[src/rtl/i2c_pad_pkg.sv]
// i2c_pad_pkg: shared constants for the I2C pad conditioning stage.
package i2c_pad_pkg;
    localparam int FILTER_LEN_DEF = 4;
    localparam int SCL = 0;
    localparam int SDA = 1;
    function automatic int cnt_width(input int len);
        return $clog2(len + 1);
    endfunction
endpackage

[src/rtl/i2c_glitch_filter.sv]
// i2c_glitch_filter: two-flop synchronizer plus run-length glitch filter for one I2C line.
module i2c_glitch_filter
    import i2c_pad_pkg::*;
#(
    parameter int FILTER_LEN = FILTER_LEN_DEF
) (
    input  logic clk,
    input  logic reset,
    input  logic pad,
    output logic filt
);
    localparam int CW = cnt_width(FILTER_LEN);
    logic [1:0]    sync;
    logic [CW-1:0] cnt;
    always_ff @(posedge clk or posedge reset) begin
        if (reset) begin
            sync <= 2'b11;
            cnt  <= '0;
            filt <= 1'b1;
        end else begin
            sync <= {sync[0], pad};
            if (sync[1] == filt) begin
                cnt <= '0;
            end else if (cnt == CW'(FILTER_LEN - 1)) begin
                filt <= ~filt;
                cnt  <= '0;
            end else begin
                cnt <= cnt + 1'b1;
            end
        end
    end
endmodule

[src/rtl/i2c_pad_filter.sv]
// i2c_pad_filter: filters SCL/SDA pads, registers open-drain enables, flags START/STOP/busy.
// Define I2C_PAD_FILTER_ARB_EN to add the arb_lost arbitration-loss output.
module i2c_pad_filter
    import i2c_pad_pkg::*;
#(
    parameter int FILTER_LEN = FILTER_LEN_DEF
) (
    input  logic clk,
    input  logic reset,
    input  logic scl_pad_i,
    input  logic sda_pad_i,
    input  logic scl_core_o,
    input  logic scl_core_oen,
    input  logic sda_core_o,
    input  logic sda_core_oen,
    output logic scl_filt,
    output logic sda_filt,
    output logic scl_pad_oen,
    output logic sda_pad_oen,
    output logic start_det,
    output logic stop_det,
    output logic bus_busy
`ifdef I2C_PAD_FILTER_ARB_EN
    ,
    output logic arb_lost
`endif
);
    logic [1:0] pad, filt;
    logic       scl_q, sda_q, start_c, stop_c;
    assign pad[SCL] = scl_pad_i;
    assign pad[SDA] = sda_pad_i;
    for (genvar i = 0; i < 2; i++) begin : g_line
        i2c_glitch_filter #(.FILTER_LEN(FILTER_LEN)) u_filt (
            .clk   (clk),
            .reset (reset),
            .pad   (pad[i]),
            .filt  (filt[i])
        );
    end
    assign scl_filt = filt[SCL];
    assign sda_filt = filt[SDA];
    // SCL must be high on both cycles, so a simultaneous SCL/SDA flip is never an event
    assign start_c  = scl_q & scl_filt & sda_q & ~sda_filt;
    assign stop_c   = scl_q & scl_filt & ~sda_q & sda_filt;
    always_ff @(posedge clk or posedge reset) begin
        if (reset) begin
            scl_q       <= 1'b1;
            sda_q       <= 1'b1;
            scl_pad_oen <= 1'b1;
            sda_pad_oen <= 1'b1;
            start_det   <= 1'b0;
            stop_det    <= 1'b0;
            bus_busy    <= 1'b0;
        end else begin
            scl_q       <= scl_filt;
            sda_q       <= sda_filt;
            scl_pad_oen <= scl_core_oen | scl_core_o;
            sda_pad_oen <= sda_core_oen | sda_core_o;
            start_det   <= start_c;
            stop_det    <= stop_c;
            bus_busy    <= start_c | (bus_busy & ~stop_c);
        end
    end
`ifdef I2C_PAD_FILTER_ARB_EN
    // core released SDA yet the bus reads low on an SCL rise: another master won
    always_ff @(posedge clk or posedge reset) begin
        if (reset) arb_lost <= 1'b0;
        else       arb_lost <= ~scl_q & scl_filt & (sda_core_oen | sda_core_o) & ~sda_filt & bus_busy;
    end
`endif
endmodule
[config.mk]
export PLATFORM = ihp-sg13g2
export DESIGN_NAME = i2c_pad_filter
export DESIGN_NICKNAME = d
export VERILOG_FILES = /design/src/rtl/i2c_pad_pkg.sv /design/src/rtl/i2c_glitch_filter.sv /design/src/rtl/i2c_pad_filter.sv
export SDC_FILE = /design/constraint.sdc
export NUM_CORES = 1
export LEC_CHECK = 0
export BUFFER_PORTS_ARGS = -buffer_cell sg13g2_buf_2
export CAP_MARGIN = 40
export CORE_AREA = 17 17 80 83
export DETAILED_ROUTE_END_ITERATION = 7
export DIE_AREA = 0 0 97 100
export PLACE_DENSITY = 0.62
export SLEW_MARGIN = 20
export SYNTH_ARGS = -nofsm -noshare
export SYNTH_HDL_FRONTEND = slang
export SYNTH_SLANG_ARGS = --single-unit
export TNS_END_PERCENT = 30
[constraint.sdc]
create_clock -name clk -period 1 [get_ports clk]
set_input_delay 0.05 -clock clk [delete_from_list [all_inputs] [get_ports clk]]
set_output_delay 0.05 -clock clk [all_outputs]
set_load 0.01 [all_outputs]
==> out/metrics.csv, run 1 <==
stage,metric,value,unit
finish,drive_above_1_share,32.10,%
floorplan,fp.dieW,97,µm
worst_setup_path,crit_path_top_delay_cell,dlygate4sd3_1,
clocking,cts_resized,0,
floorplan,die_y,100,µm
worst_setup_path,criticalPathCategory,input port to flip-flop,
clocking,cts_max_level,2,
logic_synthesis,synthSimpleGateAreaFrac,12.88,%
worst_setup_path,r2r-end,bus_busy,
finish,antenna_cells,0,
power_and_ir_drop,ir_drop,0.004105,V
floorplan,core_area,0.003774,mm²
floorplan,io_pins,15,
drt,detail-route-antenna-nets,0,
worst_hold_path,hp-class,input port to async pin,
worst_setup_path,cp_top_family,buffers and inverters,
floorplan,num_rows,16,
finish,fin_nets,90,
logic_synthesis,syn-cell-area,0.001254,mm²
worst_setup_path,r2r_setup_slack,0.38,ns
placement,dp_hpwl,1.167,mm
finish,multiInputGateArea,274.0,µm²
clocking,cts_sinks,19,
logic_synthesis,syn_nets,60,
drt,wirelength,1.618,mm
logic_synthesis,ys_seq_area_share,74.24,%
drt,vias,409,
clocking,postCtsSetupBuffers,0,
logic_synthesis,yosysUniqueCellTypes,13,
clocking,cts_tree,built,
sta,max-slew-margin-rel,94.17,%
clocking,root_buffer,buf_2,
worst_setup_path,crit_chain,dlygate4sd3_1 -> buf_2 -> nor2_1 -> dlygate4sd3_1,
clocking,numCtsBuffers,5,
sta,setup-tns-final,0,ns
worst_setup_path,cp_max_fo,1,
grt,antenna_found_initial,0,
finish,final_cells,81,
worst_setup_path,crit_path_max_incr_delay,0.37,ns
sta,finalSetupViolCount,0,
grt,grt_max_degree,9,
grt,gr-total-overflow,0,
worst_setup_path,startpoint_type,input port,
power_and_ir_drop,p_per_area,1255,mW/mm²
logic_synthesis,yosys_warnings,1,
logic_synthesis,synthCells,52,
drt,dr.pass1.iters,4,
grt,grt_usage,2.964,%
worst_setup_path,worstPathArrival,0.92,ns
status,status,"finished, final reports clean",
worst_setup_path,crit_required,1.07,ns
floorplan,nWellTaps,0,
logic_synthesis,synth_comb_area_leader,simple AND/OR/NAND/NOR gates,
grt,grt_pass1_wl,2.800,mm
sta,rsz0062_at_grt,false,
sta,min_period,0.8482,ns
drt,routed_via_density,5.049,
sta,fin_worst_skew,0.001754,ns
finish,stdcell_area,0.001553,mm²
worst_setup_path,crit_buf_inv,3,
sta,maxSlewViolCount,0,
finish,areaGrowthSynthToFinish,23.88,%
drt,wl_per_cell,19.98,µm
clocking,clk-insertion-delay-late,0.18,ns
power_and_ir_drop,p_leak,145.5,nW
logic_synthesis,synth_seq_cells,19,
placement,portBuffers,14,
finish,fill_cells,237,
logic_synthesis,muxShareOfSynthArea,2.894,%
finish,seqCellArea,930.8,µm²
floorplan,die-area,0.009700,mm²
worst_setup_path,rr_worst_depth,3,
sta,drv_fanout,0,
clocking,clockBufferDepth,2,
drt,drc,0,
drt,drtIter0Drc,19,
grt,grt_pass1_vias,461,
sta,fin_crit_sh,84.82,%
sta,worst_pin_slew,0.1462,ns
sta,fmax,1179,MHz
placement,dpl.cell_count,69,
logic_synthesis,synth_xor_area_share,4.631,%
sta,hold_viol_final,0,
worst_setup_path,path_common_cell,dlygate4sd3_1,
placement,place.gp.congestion,0.4877,
logic_synthesis,avgSynthCellArea,24.11,µm²
placement,placed_cell_area,0.001404,mm²
worst_setup_path,end_kind,flip-flop,
clocking,clk_pin_slew,0.05,ns
logic_synthesis,synth_compound_area_share,1.447,%
run,cap_violations,0,
worst_setup_path,r2r-start,g_line[1].u_filt.filt,
floorplan,initial_core_util,33.22,%
==> report_power, final <==
part	internal, mW	switching (mW)	total (mW)
Combinational	0.171	0.135	0.306
Clock	0.102	0.146	0.249
Sequential	1.28	0.111	1.39
==> flip-flops by register name, indices dropped and copies added (netlist names) <==
register and cells:
g_line.u_filt.cnt 6, g_line.u_filt.sync 4, g_line.u_filt.filt 2, bus_busy 1
scl_pad_oen 1, scl_q 1, sda_pad_oen 1, sda_q 1
start_det 1, stop_det 1
==> metrics by stage <==
stage	setup WS [ns]	util, %	hold WS, ns	total power [mW]
after floorplan	0.4253	-	0.1008	1.586
after global placement	0.3896	37.21	0.1579	1.703
after detailed placement	0.3786	37.21	0.1607	1.710
after CTS	0.1819	41.15	0.1605	1.975
after global routing	0.1463	41.15	0.1553	2.069
final	0.1518	41.15	0.1637	1.949
==> final cells by class <==
class / count / area share [%]
sequential: 19 / 59.93
multi-input combinational: 25 / 17.64
timing repair buffer: 23 / 16.00
inverter: 8 / 3.154
clock buffer: 5 / 2.921
clock inverter: 1 / 0.3505
==> cells in the mapped netlist (all sizes together) <==
cell type   n  share of area [%]
o21ai       2                1.4
dfrbpq     19                 74
nand3b      1                1.0
nor4        2                2.6
nand2       4                2.9
inv         8                3.9
nor2       10                6.4
mux2        2                2.9
xnor2       4                4.6
==> cells by family after synthesis <==
logic type      Yosys count
flops                    19
mux                       2
simple gates             17
compound gates            2
xor+xnor                  4
buf+inv                   8
==> what timing repair did <==
action | CTS | global route
setup endpoints to repair | 0 | 0
hold endpoints to repair | 4 | 0
hold buffers | 6 | 0
==> worst max path at each step <==
stage	cells after the start	to	slack [ns]	from
2_1_floorplan	1	bus_busy	0.43	reset
3_3_place_gp	2	g_line[0].u_filt.cnt[2]	0.39	g_line[0].u_filt.filt
3_5_place_dp	2	g_line[0].u_filt.cnt[1]	0.38	g_line[0].u_filt.filt
4_1_cts	4	scl_pad_oen	0.18	scl_core_o
5_1_grt	4	scl_pad_oen	0.15	scl_core_o
6_report	4	scl_pad_oen	0.15	scl_core_o
==> cells in the final DEF, fill, tap and decap left out <==
cell	n
buf_1	2
buf_2	20
dfrbpq_1	19
dlygate4sd3_1	6
inv_1	8
inv_4	1
mux2_1	2
nand2_1	2
nand2_2	2
nand3b_1	1
nor2_1	8
nor2_2	2
nor4_1	1
nor4_2	1
o21ai_1	2
xnor2_1	4
==> routing by layer <==
metal	wire, µm	vias up	GRT usage (%)	share of wire [%]
Metal5	0	-	0	0
Metal3	766	2	4.671	47
Metal4	7	0	0	0.43
Metal2	845	169	7.619	52
Metal1	-	238	-	-
Power figures use the tool's default switching activity.
==> inputs of run 2 (changes only) <==
ABC_AREA = 1   (was unset)
clock period = 0.9 ns   (was 1 ns; I/O delays follow)
==> run 2 against run 1 <==
Compared with the run above: wire length fell by 1.4%; clock power increased by 14%; worst setup slack worse by 0.081 ns; critical path depth did not move; critical path type unchanged; critical endpoint unchanged.
==> out/metrics.csv, run 2 <==
stage,metric,value,unit,change
status,status,"finished, final reports clean",,
finish,top_register,g_line.u_filt.cnt,,
finish,areaGrowthSynthToFinish,23.22,%,
worst_setup_path,r2r_setup_slack,0.27,ns,-0.11 ns
drt,detail-route-antenna-nets,0,,unchanged
logic_synthesis,synthCells,61,,+17%
sta,fin_crit_sh,92.16,%,
finish,top_regs,"g_line.u_filt.cnt x6, g_line.u_filt.sync x4, g_line.u_filt.filt x2",,
worst_setup_path,criticalPathCategory,input port to flip-flop,,
power_and_ir_drop,p_sw_share,19.88,%,-0.25 points
floorplan,io_pins,15,,unchanged
floorplan,core_area,0.003774,mm²,unchanged
logic_synthesis,yosys.area.top_type,dfrbpq_1,,
grt,grt_pass1_wl,2.700,mm,-3.6%
finish,drive_above_1_share,25.84,%,-6.3 points
logic_synthesis,yosysUniqueCellTypes,10,,-3
clocking,clockBufferDepth,2,,unchanged
worst_setup_path,end_kind,flip-flop,,
drt,wirelength,1.596,mm,-1.4%
sta,min_period,0.8294,ns,
sta,setup-tns-final,0,ns,unchanged
clocking,clk_pin_slew,0.06,ns,about the same
clocking,root_buffer,buf_2,,
logic_synthesis,synth.most_common_cell,dfrbpq_1,,
placement,dp_hpwl,1.119,mm,-4.1%
floorplan,die_y,100,µm,unchanged
worst_setup_path,r2r-start,g_line[0].u_filt.filt,,
worst_setup_path,worstPathArrival,0.90,ns,-0.02 ns
drt,vias,420,,+2.7%
logic_synthesis,synth_area_leaders,"dfrbpq_1 (74%), nor2_1 (7.5%), inv_1 (5.7%)",,
logic_synthesis,yosys-top-cells-count,"dfrbpq_1 (19), inv_1 (13), nor2_1 (13), nor3_1 (6), nand2_1 (3)",,
grt,gr-total-overflow,0,,unchanged
drt,dr.pass1.iters,2,,-2
run,cap_violations,0,,unchanged
grt,antenna_found_initial,0,,unchanged
finish,antenna_cells,0,,unchanged
logic_synthesis,synth_seq_cells,19,,unchanged
logic_synthesis,synth-main-ff-cell,dfrbpq_1,,
finish,fin_nets,98,,+8.9%
floorplan,nWellTaps,0,,unchanged
logic_synthesis,synth_top_cell_area_share,74.46,%,+0.22 points
floorplan,fp.dieW,97,µm,unchanged
clocking,clk-insertion-delay-late,0.18,ns,about the same
floorplan,die-area,0.009700,mm²,unchanged
power_and_ir_drop,ir_drop,0.006056,V,+48%
worst_hold_path,hp-class,input port to async pin,,
clocking,numCtsBuffers,5,,unchanged
finish,finish.utilization,40.82,%,-0.34 points
drt,drtIter0Drc,20,,+1
sta,maxSlewViolCount,0,,unchanged
sta,hold_viol_final,0,,unchanged
sta,fin_worst_skew,0.005528,ns,+0.003775 ns
drt,wl_per_cell,17.93,µm,-10%
logic_synthesis,avgSynthCellArea,20.49,µm²,-15%
grt,grt_usage,2.875,%,-0.089 points
power_and_ir_drop,p_per_area,1355,mW/mm²,+8.0%
clocking,cts_resized,0,,unchanged
placement,place.gp.congestion,0.4970,,+1.9%
sta,fmax,1206,MHz,
grt,grt_pass1_vias,451,,-2.2%
floorplan,initial_core_util,33.13,%,-0.096 points
sta,drv_fanout,0,,unchanged
logic_synthesis,syn-cell-area,0.001250,mm²,-0.29%
clocking,cts_sinks,19,,unchanged
worst_setup_path,r2r-end,g_line[0].u_filt.cnt[2],,
power_and_ir_drop,comb_power_share,14.3,%,-1.4 points
sta,finalSetupViolCount,0,,unchanged
power_and_ir_drop,pwr-share-clk,13.6,%,+0.8 points
finish,largest_reg_flops,6,,unchanged
drt,drc,0,,unchanged
clocking,cts_tree,built,,
sta,worst_pin_slew,0.2241,ns,+0.07795 ns
placement,portBuffers,14,,unchanged
drt,routed_via_density,4.719,,-6.5%
grt,grt_max_degree,9,,unchanged
power_and_ir_drop,total_power,2.088,mW,+7.1%
clocking,cts_max_level,2,,unchanged
power_and_ir_drop,intPower,1.673,mW,+7.5%
worst_setup_path,rr_worst_depth,2,,-1
logic_synthesis,ys_seq_area_share,74.46,%,+0.22 points
power_and_ir_drop,pwr-share-seq,72.2,%,+0.7 points
logic_synthesis,yosys_warnings,1,,unchanged
floorplan,num_rows,16,,unchanged
logic_synthesis,syn_nets,69,,+15%
worst_setup_path,cp_max_fo,1,,unchanged
worst_setup_path,startpoint_type,input port,,
sta,max-slew-margin-rel,91.06,%,-3.1 points
sta,rsz0062_at_grt,false,,
power_and_ir_drop,p_switching,415.1,µW,+5.8%
worst_setup_path,crit_required,0.97,ns,-0.10 ns
finish,mostFrequentLayoutCells,"dfrbpq_1 (19), buf_2 (19), inv_1 (14)",,
power_and_ir_drop,p_leak,147.6,nW,+1.4%
run 2: cell count changes in the layout (fill, tap and decap cells not counted), moves of 2 or more:
cell     previous run  this run
inv_1               8        14
nor2_1              8        13
nor3_1              0         6
mux2_1              2         0
xnor2_1             4         2
o21ai_1             2         0
run 2: cell families (layout without fill, tap and decap cells):
family	count (synthesis)	count (layout)	share of synthesized area [%]
and+or+nand+nor	26	26	16.98
xor gates and xnor gates	2	2	2.322
buffers and inverters	14	42	6.241
DFF	19	19	74.46
run 2: power groups by stage:
stage | sequential, mW | combinational [mW] | clock, mW
global placement | 1.52 | 0.282 | 0
floorplan | 1.51 | 0.173 | 0
detailed placement | 1.52 | 0.288 | 0
finish | 1.51 | 0.298 | 0.284
CTS | 1.51 | 0.305 | 0.299
global route | 1.53 | 0.349 | 0.337
run 2: layer usage:
layer / track usage, % / part of all wire, % / routed length (µm)
Metal5: 0 / 0 / 0
Metal4: 0 / 0 / 0
Metal3: 4.482 / 46 / 727
Metal2: 7.459 / 54 / 869
run 2: worst max path at each step:
stage                     startpoint     endpoint  slack (ns)  depth (start not counted)
after detailed placement       reset     stop_det        0.28                          3
final                     scl_core_o  scl_pad_oen        0.07                          4
after floorplan                reset     bus_busy        0.34                          1
after CTS                 scl_core_o  scl_pad_oen        0.09                          4
after global placement         reset    start_det        0.29                          3
after global routing      scl_core_o  scl_pad_oen        0.08                          4
run 2: what timing repair did:
item	CTS	global route
endpoints found under the hold margin	4	0
hold buffers	6	0
setup buffers	0	0
run 2: worst max-delay path, cell delays in order:
cell,delay (ns)
dlygate4sd3_1,0.37
buf_2,0.08
nor2_1,0.05
dlygate4sd3_1,0.36
run 2: cell type report:
| type | instances | area [µm²] |
|---|---|---|
| timing repair buffer | 22 | 239.5 |
| multi-input combinational | 28 | 241.3 |
| inverter | 14 | 78.02 |
| clock buffer | 5 | 45.36 |
| clock inverter | 1 | 5.443 |
| sequential | 19 | 930.8 |
| fill | 227 | 2234 |
run 2: per-stage QoR:
step	area (µm²)	std cells	hold WS (ns)	worst slack, ns
floorplan	1250	61	0.09584	0.3397
global placement	1392	77	0.1533	0.2946
detailed placement	1392	77	0.1531	0.2758
CTS	1540	89	0.1231	0.09458
global route	1540	89	0.1249	0.08010
finish	1540	89	0.1305	0.07060
==> inputs of run 3 (changes only) <==
MAX_ROUTING_LAYER = Metal4   (was unset)
==> run 3 against run 2 <==
Compared with the run above: clock power barely moved; global-route usage rose by 1.2 points; final cell count did not move; largest cell class unchanged; sequential share of layout area did not move.
==> out/metrics.csv, run 3 (same netlist as run 2, synthesis figures left out) <==
stage,metric,value,unit,change
floorplan,fp.dieW,97,µm,unchanged
finish,largest_reg_flops,6,,unchanged
grt,grt_max_degree,9,,unchanged
sta,fmax,1205,MHz,about the same
sta,maxSlewViolCount,0,,unchanged
clocking,numCtsBuffers,5,,unchanged
sta,rsz0062_at_grt,false,,
sta,drv_fanout,0,,unchanged
power_and_ir_drop,p_per_area,1353,mW/mm²,-0.20%
clocking,root_buffer,buf_2,,
floorplan,core_area,0.003774,mm²,unchanged
worst_setup_path,worstPathArrival,0.90,ns,about the same
clocking,clockBufferDepth,2,,unchanged
finish,areaGrowthSynthToFinish,23.22,%,unchanged
grt,grt_pass1_vias,452,,+0.22%
power_and_ir_drop,p_leak,147.6,nW,unchanged
clocking,clk_pin_slew,0.06,ns,about the same
grt,gr-total-overflow,0,,unchanged
drt,dr.pass1.iters,2,,unchanged
clocking,cts_resized,0,,unchanged
run,cap_violations,0,,unchanged
finish,seqCellArea,930.8,µm²,unchanged
sta,worst_pin_slew,0.2198,ns,-0.004296 ns
worst_setup_path,end_kind,flip-flop,,
grt,grt_pass1_wl,2.707,mm,+0.26%
floorplan,initial_core_util,33.13,%,unchanged
power_and_ir_drop,total_power,2.084,mW,-0.20%
clocking,clk-insertion-delay-late,0.18,ns,about the same
sta,hold_viol_final,0,,unchanged
sta,max-slew-margin-rel,91.23,%,+0.17 points
drt,drc,0,,unchanged
worst_setup_path,cp_max_fo,1,,unchanged
worst_setup_path,startpoint_type,input port,,
sta,fin_worst_skew,0.004932,ns,-0.0005967 ns
status,status,"finished, final reports clean",,
drt,wirelength,1.574,mm,-1.4%
finish,top_regs,"g_line.u_filt.cnt x6, g_line.u_filt.sync x4, g_line.u_filt.filt x2",,
sta,min_period,0.8298,ns,+0.0003952 ns
sta,finalSetupViolCount,0,,unchanged
finish,drive_above_1_share,25.84,%,unchanged
floorplan,die_y,100,µm,unchanged
sta,setup-tns-final,0,ns,unchanged
worst_setup_path,crit_path_max_incr_delay,0.37,ns,about the same
finish,top_register,g_line.u_filt.cnt,,
worst_hold_path,hp-class,input port to async pin,,
worst_setup_path,crit_required,0.97,ns,about the same
worst_setup_path,criticalPathCategory,input port to flip-flop,,
clocking,postCtsSetupBuffers,0,,unchanged
drt,detail-route-antenna-nets,0,,unchanged
worst_setup_path,r2r_setup_slack,0.27,ns,about the same
finish,fill_cells,227,,unchanged
worst_setup_path,crit_path_top_delay_cell,dlygate4sd3_1,,
grt,antenna_found_initial,0,,unchanged
floorplan,die-area,0.009700,mm²,unchanged
worst_setup_path,path_common_cell,dlygate4sd3_1,,
worst_setup_path,crit_buf_inv,3,,unchanged
finish,multiInputGateArea,241.3,µm²,unchanged
grt,grt_usage,4.039,%,+1.2 points
sta,fin_crit_sh,92.20,%,about the same
worst_setup_path,cp_top_family,buffers and inverters,,
finish,mostFrequentLayoutCells,"dfrbpq_1 (19), buf_2 (19), inv_1 (14)",,
drt,vias,417,,-0.71%
placement,dp_hpwl,1.119,mm,unchanged
drt,drtIter0Drc,18,,-10%
finish,antenna_cells,0,,unchanged
drt,wl_per_cell,17.69,µm,-1.4%
finish,fin_nets,98,,unchanged
floorplan,num_rows,16,,unchanged
clocking,cts_tree,built,,
clocking,cts_sinks,19,,unchanged
drt,routed_via_density,4.685,,-0.71%
power_and_ir_drop,ir_drop,0.006039,V,-0.30%
worst_setup_path,crit_chain,dlygate4sd3_1 -> buf_2 -> nor2_1 -> dlygate4sd3_1,,
floorplan,nWellTaps,0,,unchanged
sta,hold_slack,0.1320,ns,+0.001487 ns
placement,place.gp.congestion,0.6168,,+24%
floorplan,io_pins,15,,unchanged
clocking,cts_max_level,2,,unchanged
placement,portBuffers,14,,unchanged
## run 3: what timing repair did
action                                 CTS  global route
setup endpoints to repair                0             0
endpoints found under the hold margin    4             0
hold buffers                             6             0
## run 3: power by group
group / internal (mW) / total (mW) / switching (mW)
combinational: 0.146 / 0.297 / 0.151
sequential: 1.41 / 1.51 / 0.0920
clock: 0.114 / 0.281 / 0.167
## run 3: through the flow
stage / instances / utilization, % / setup slack (ns) / area (µm²)
final: 89 / 40.82 / 0.07020 / 1540
after global routing: 89 / 40.82 / 0.08003 / 1540
after CTS: 89 / 40.82 / 0.09458 / 1540
after detailed placement: 77 / 36.88 / 0.2758 / 1392
after global placement: 77 / 36.88 / 0.2946 / 1392
after floorplan: 61 / - / 0.3397 / 1250
## run 3: area by class of cell
| class | instances | area share (%) |
|---|---|---|
| multi-input cells | 28 | 15.67 |
| clock inverters | 1 | 0.3534 |
| inverters | 14 | 5.065 |
| flip-flops and latches | 19 | 60.42 |
| repair buffers | 22 | 15.55 |
| clock buffers | 5 | 2.945 |
## run 3: final timing paths
| path | from | to | cells after the start |
|---|---|---|---|
| max | scl_core_o | scl_pad_oen | 4 |
| min | reset | g_line[0].u_filt.sync[0] | 2 |
| max reg2reg | g_line[0].u_filt.filt | g_line[0].u_filt.cnt[2] | 2 |
| min reg2reg | g_line[1].u_filt.sync[0] | g_line[1].u_filt.sync[1] | 0 |
| max in group asynchronous | reset | start_det | 3 |
| min in group clk | g_line[1].u_filt.sync[0] | g_line[1].u_filt.sync[1] | 0 |
## run 3: worst reg2reg max path, stage by stage (launching register included)
cell	delay (ns)
dfrbpq_1	0.23
xnor2_1	0.15
nor3_1	0.11
## run 3: per-layer routing
metal   wire length (µm)  track usage (%)  vias to the layer above
Metal1                 -                -                      253
Metal3               722            4.482                        2
Metal2               832            7.459                      162
Metal5                 0                -                        -
Metal4                19                0                        0
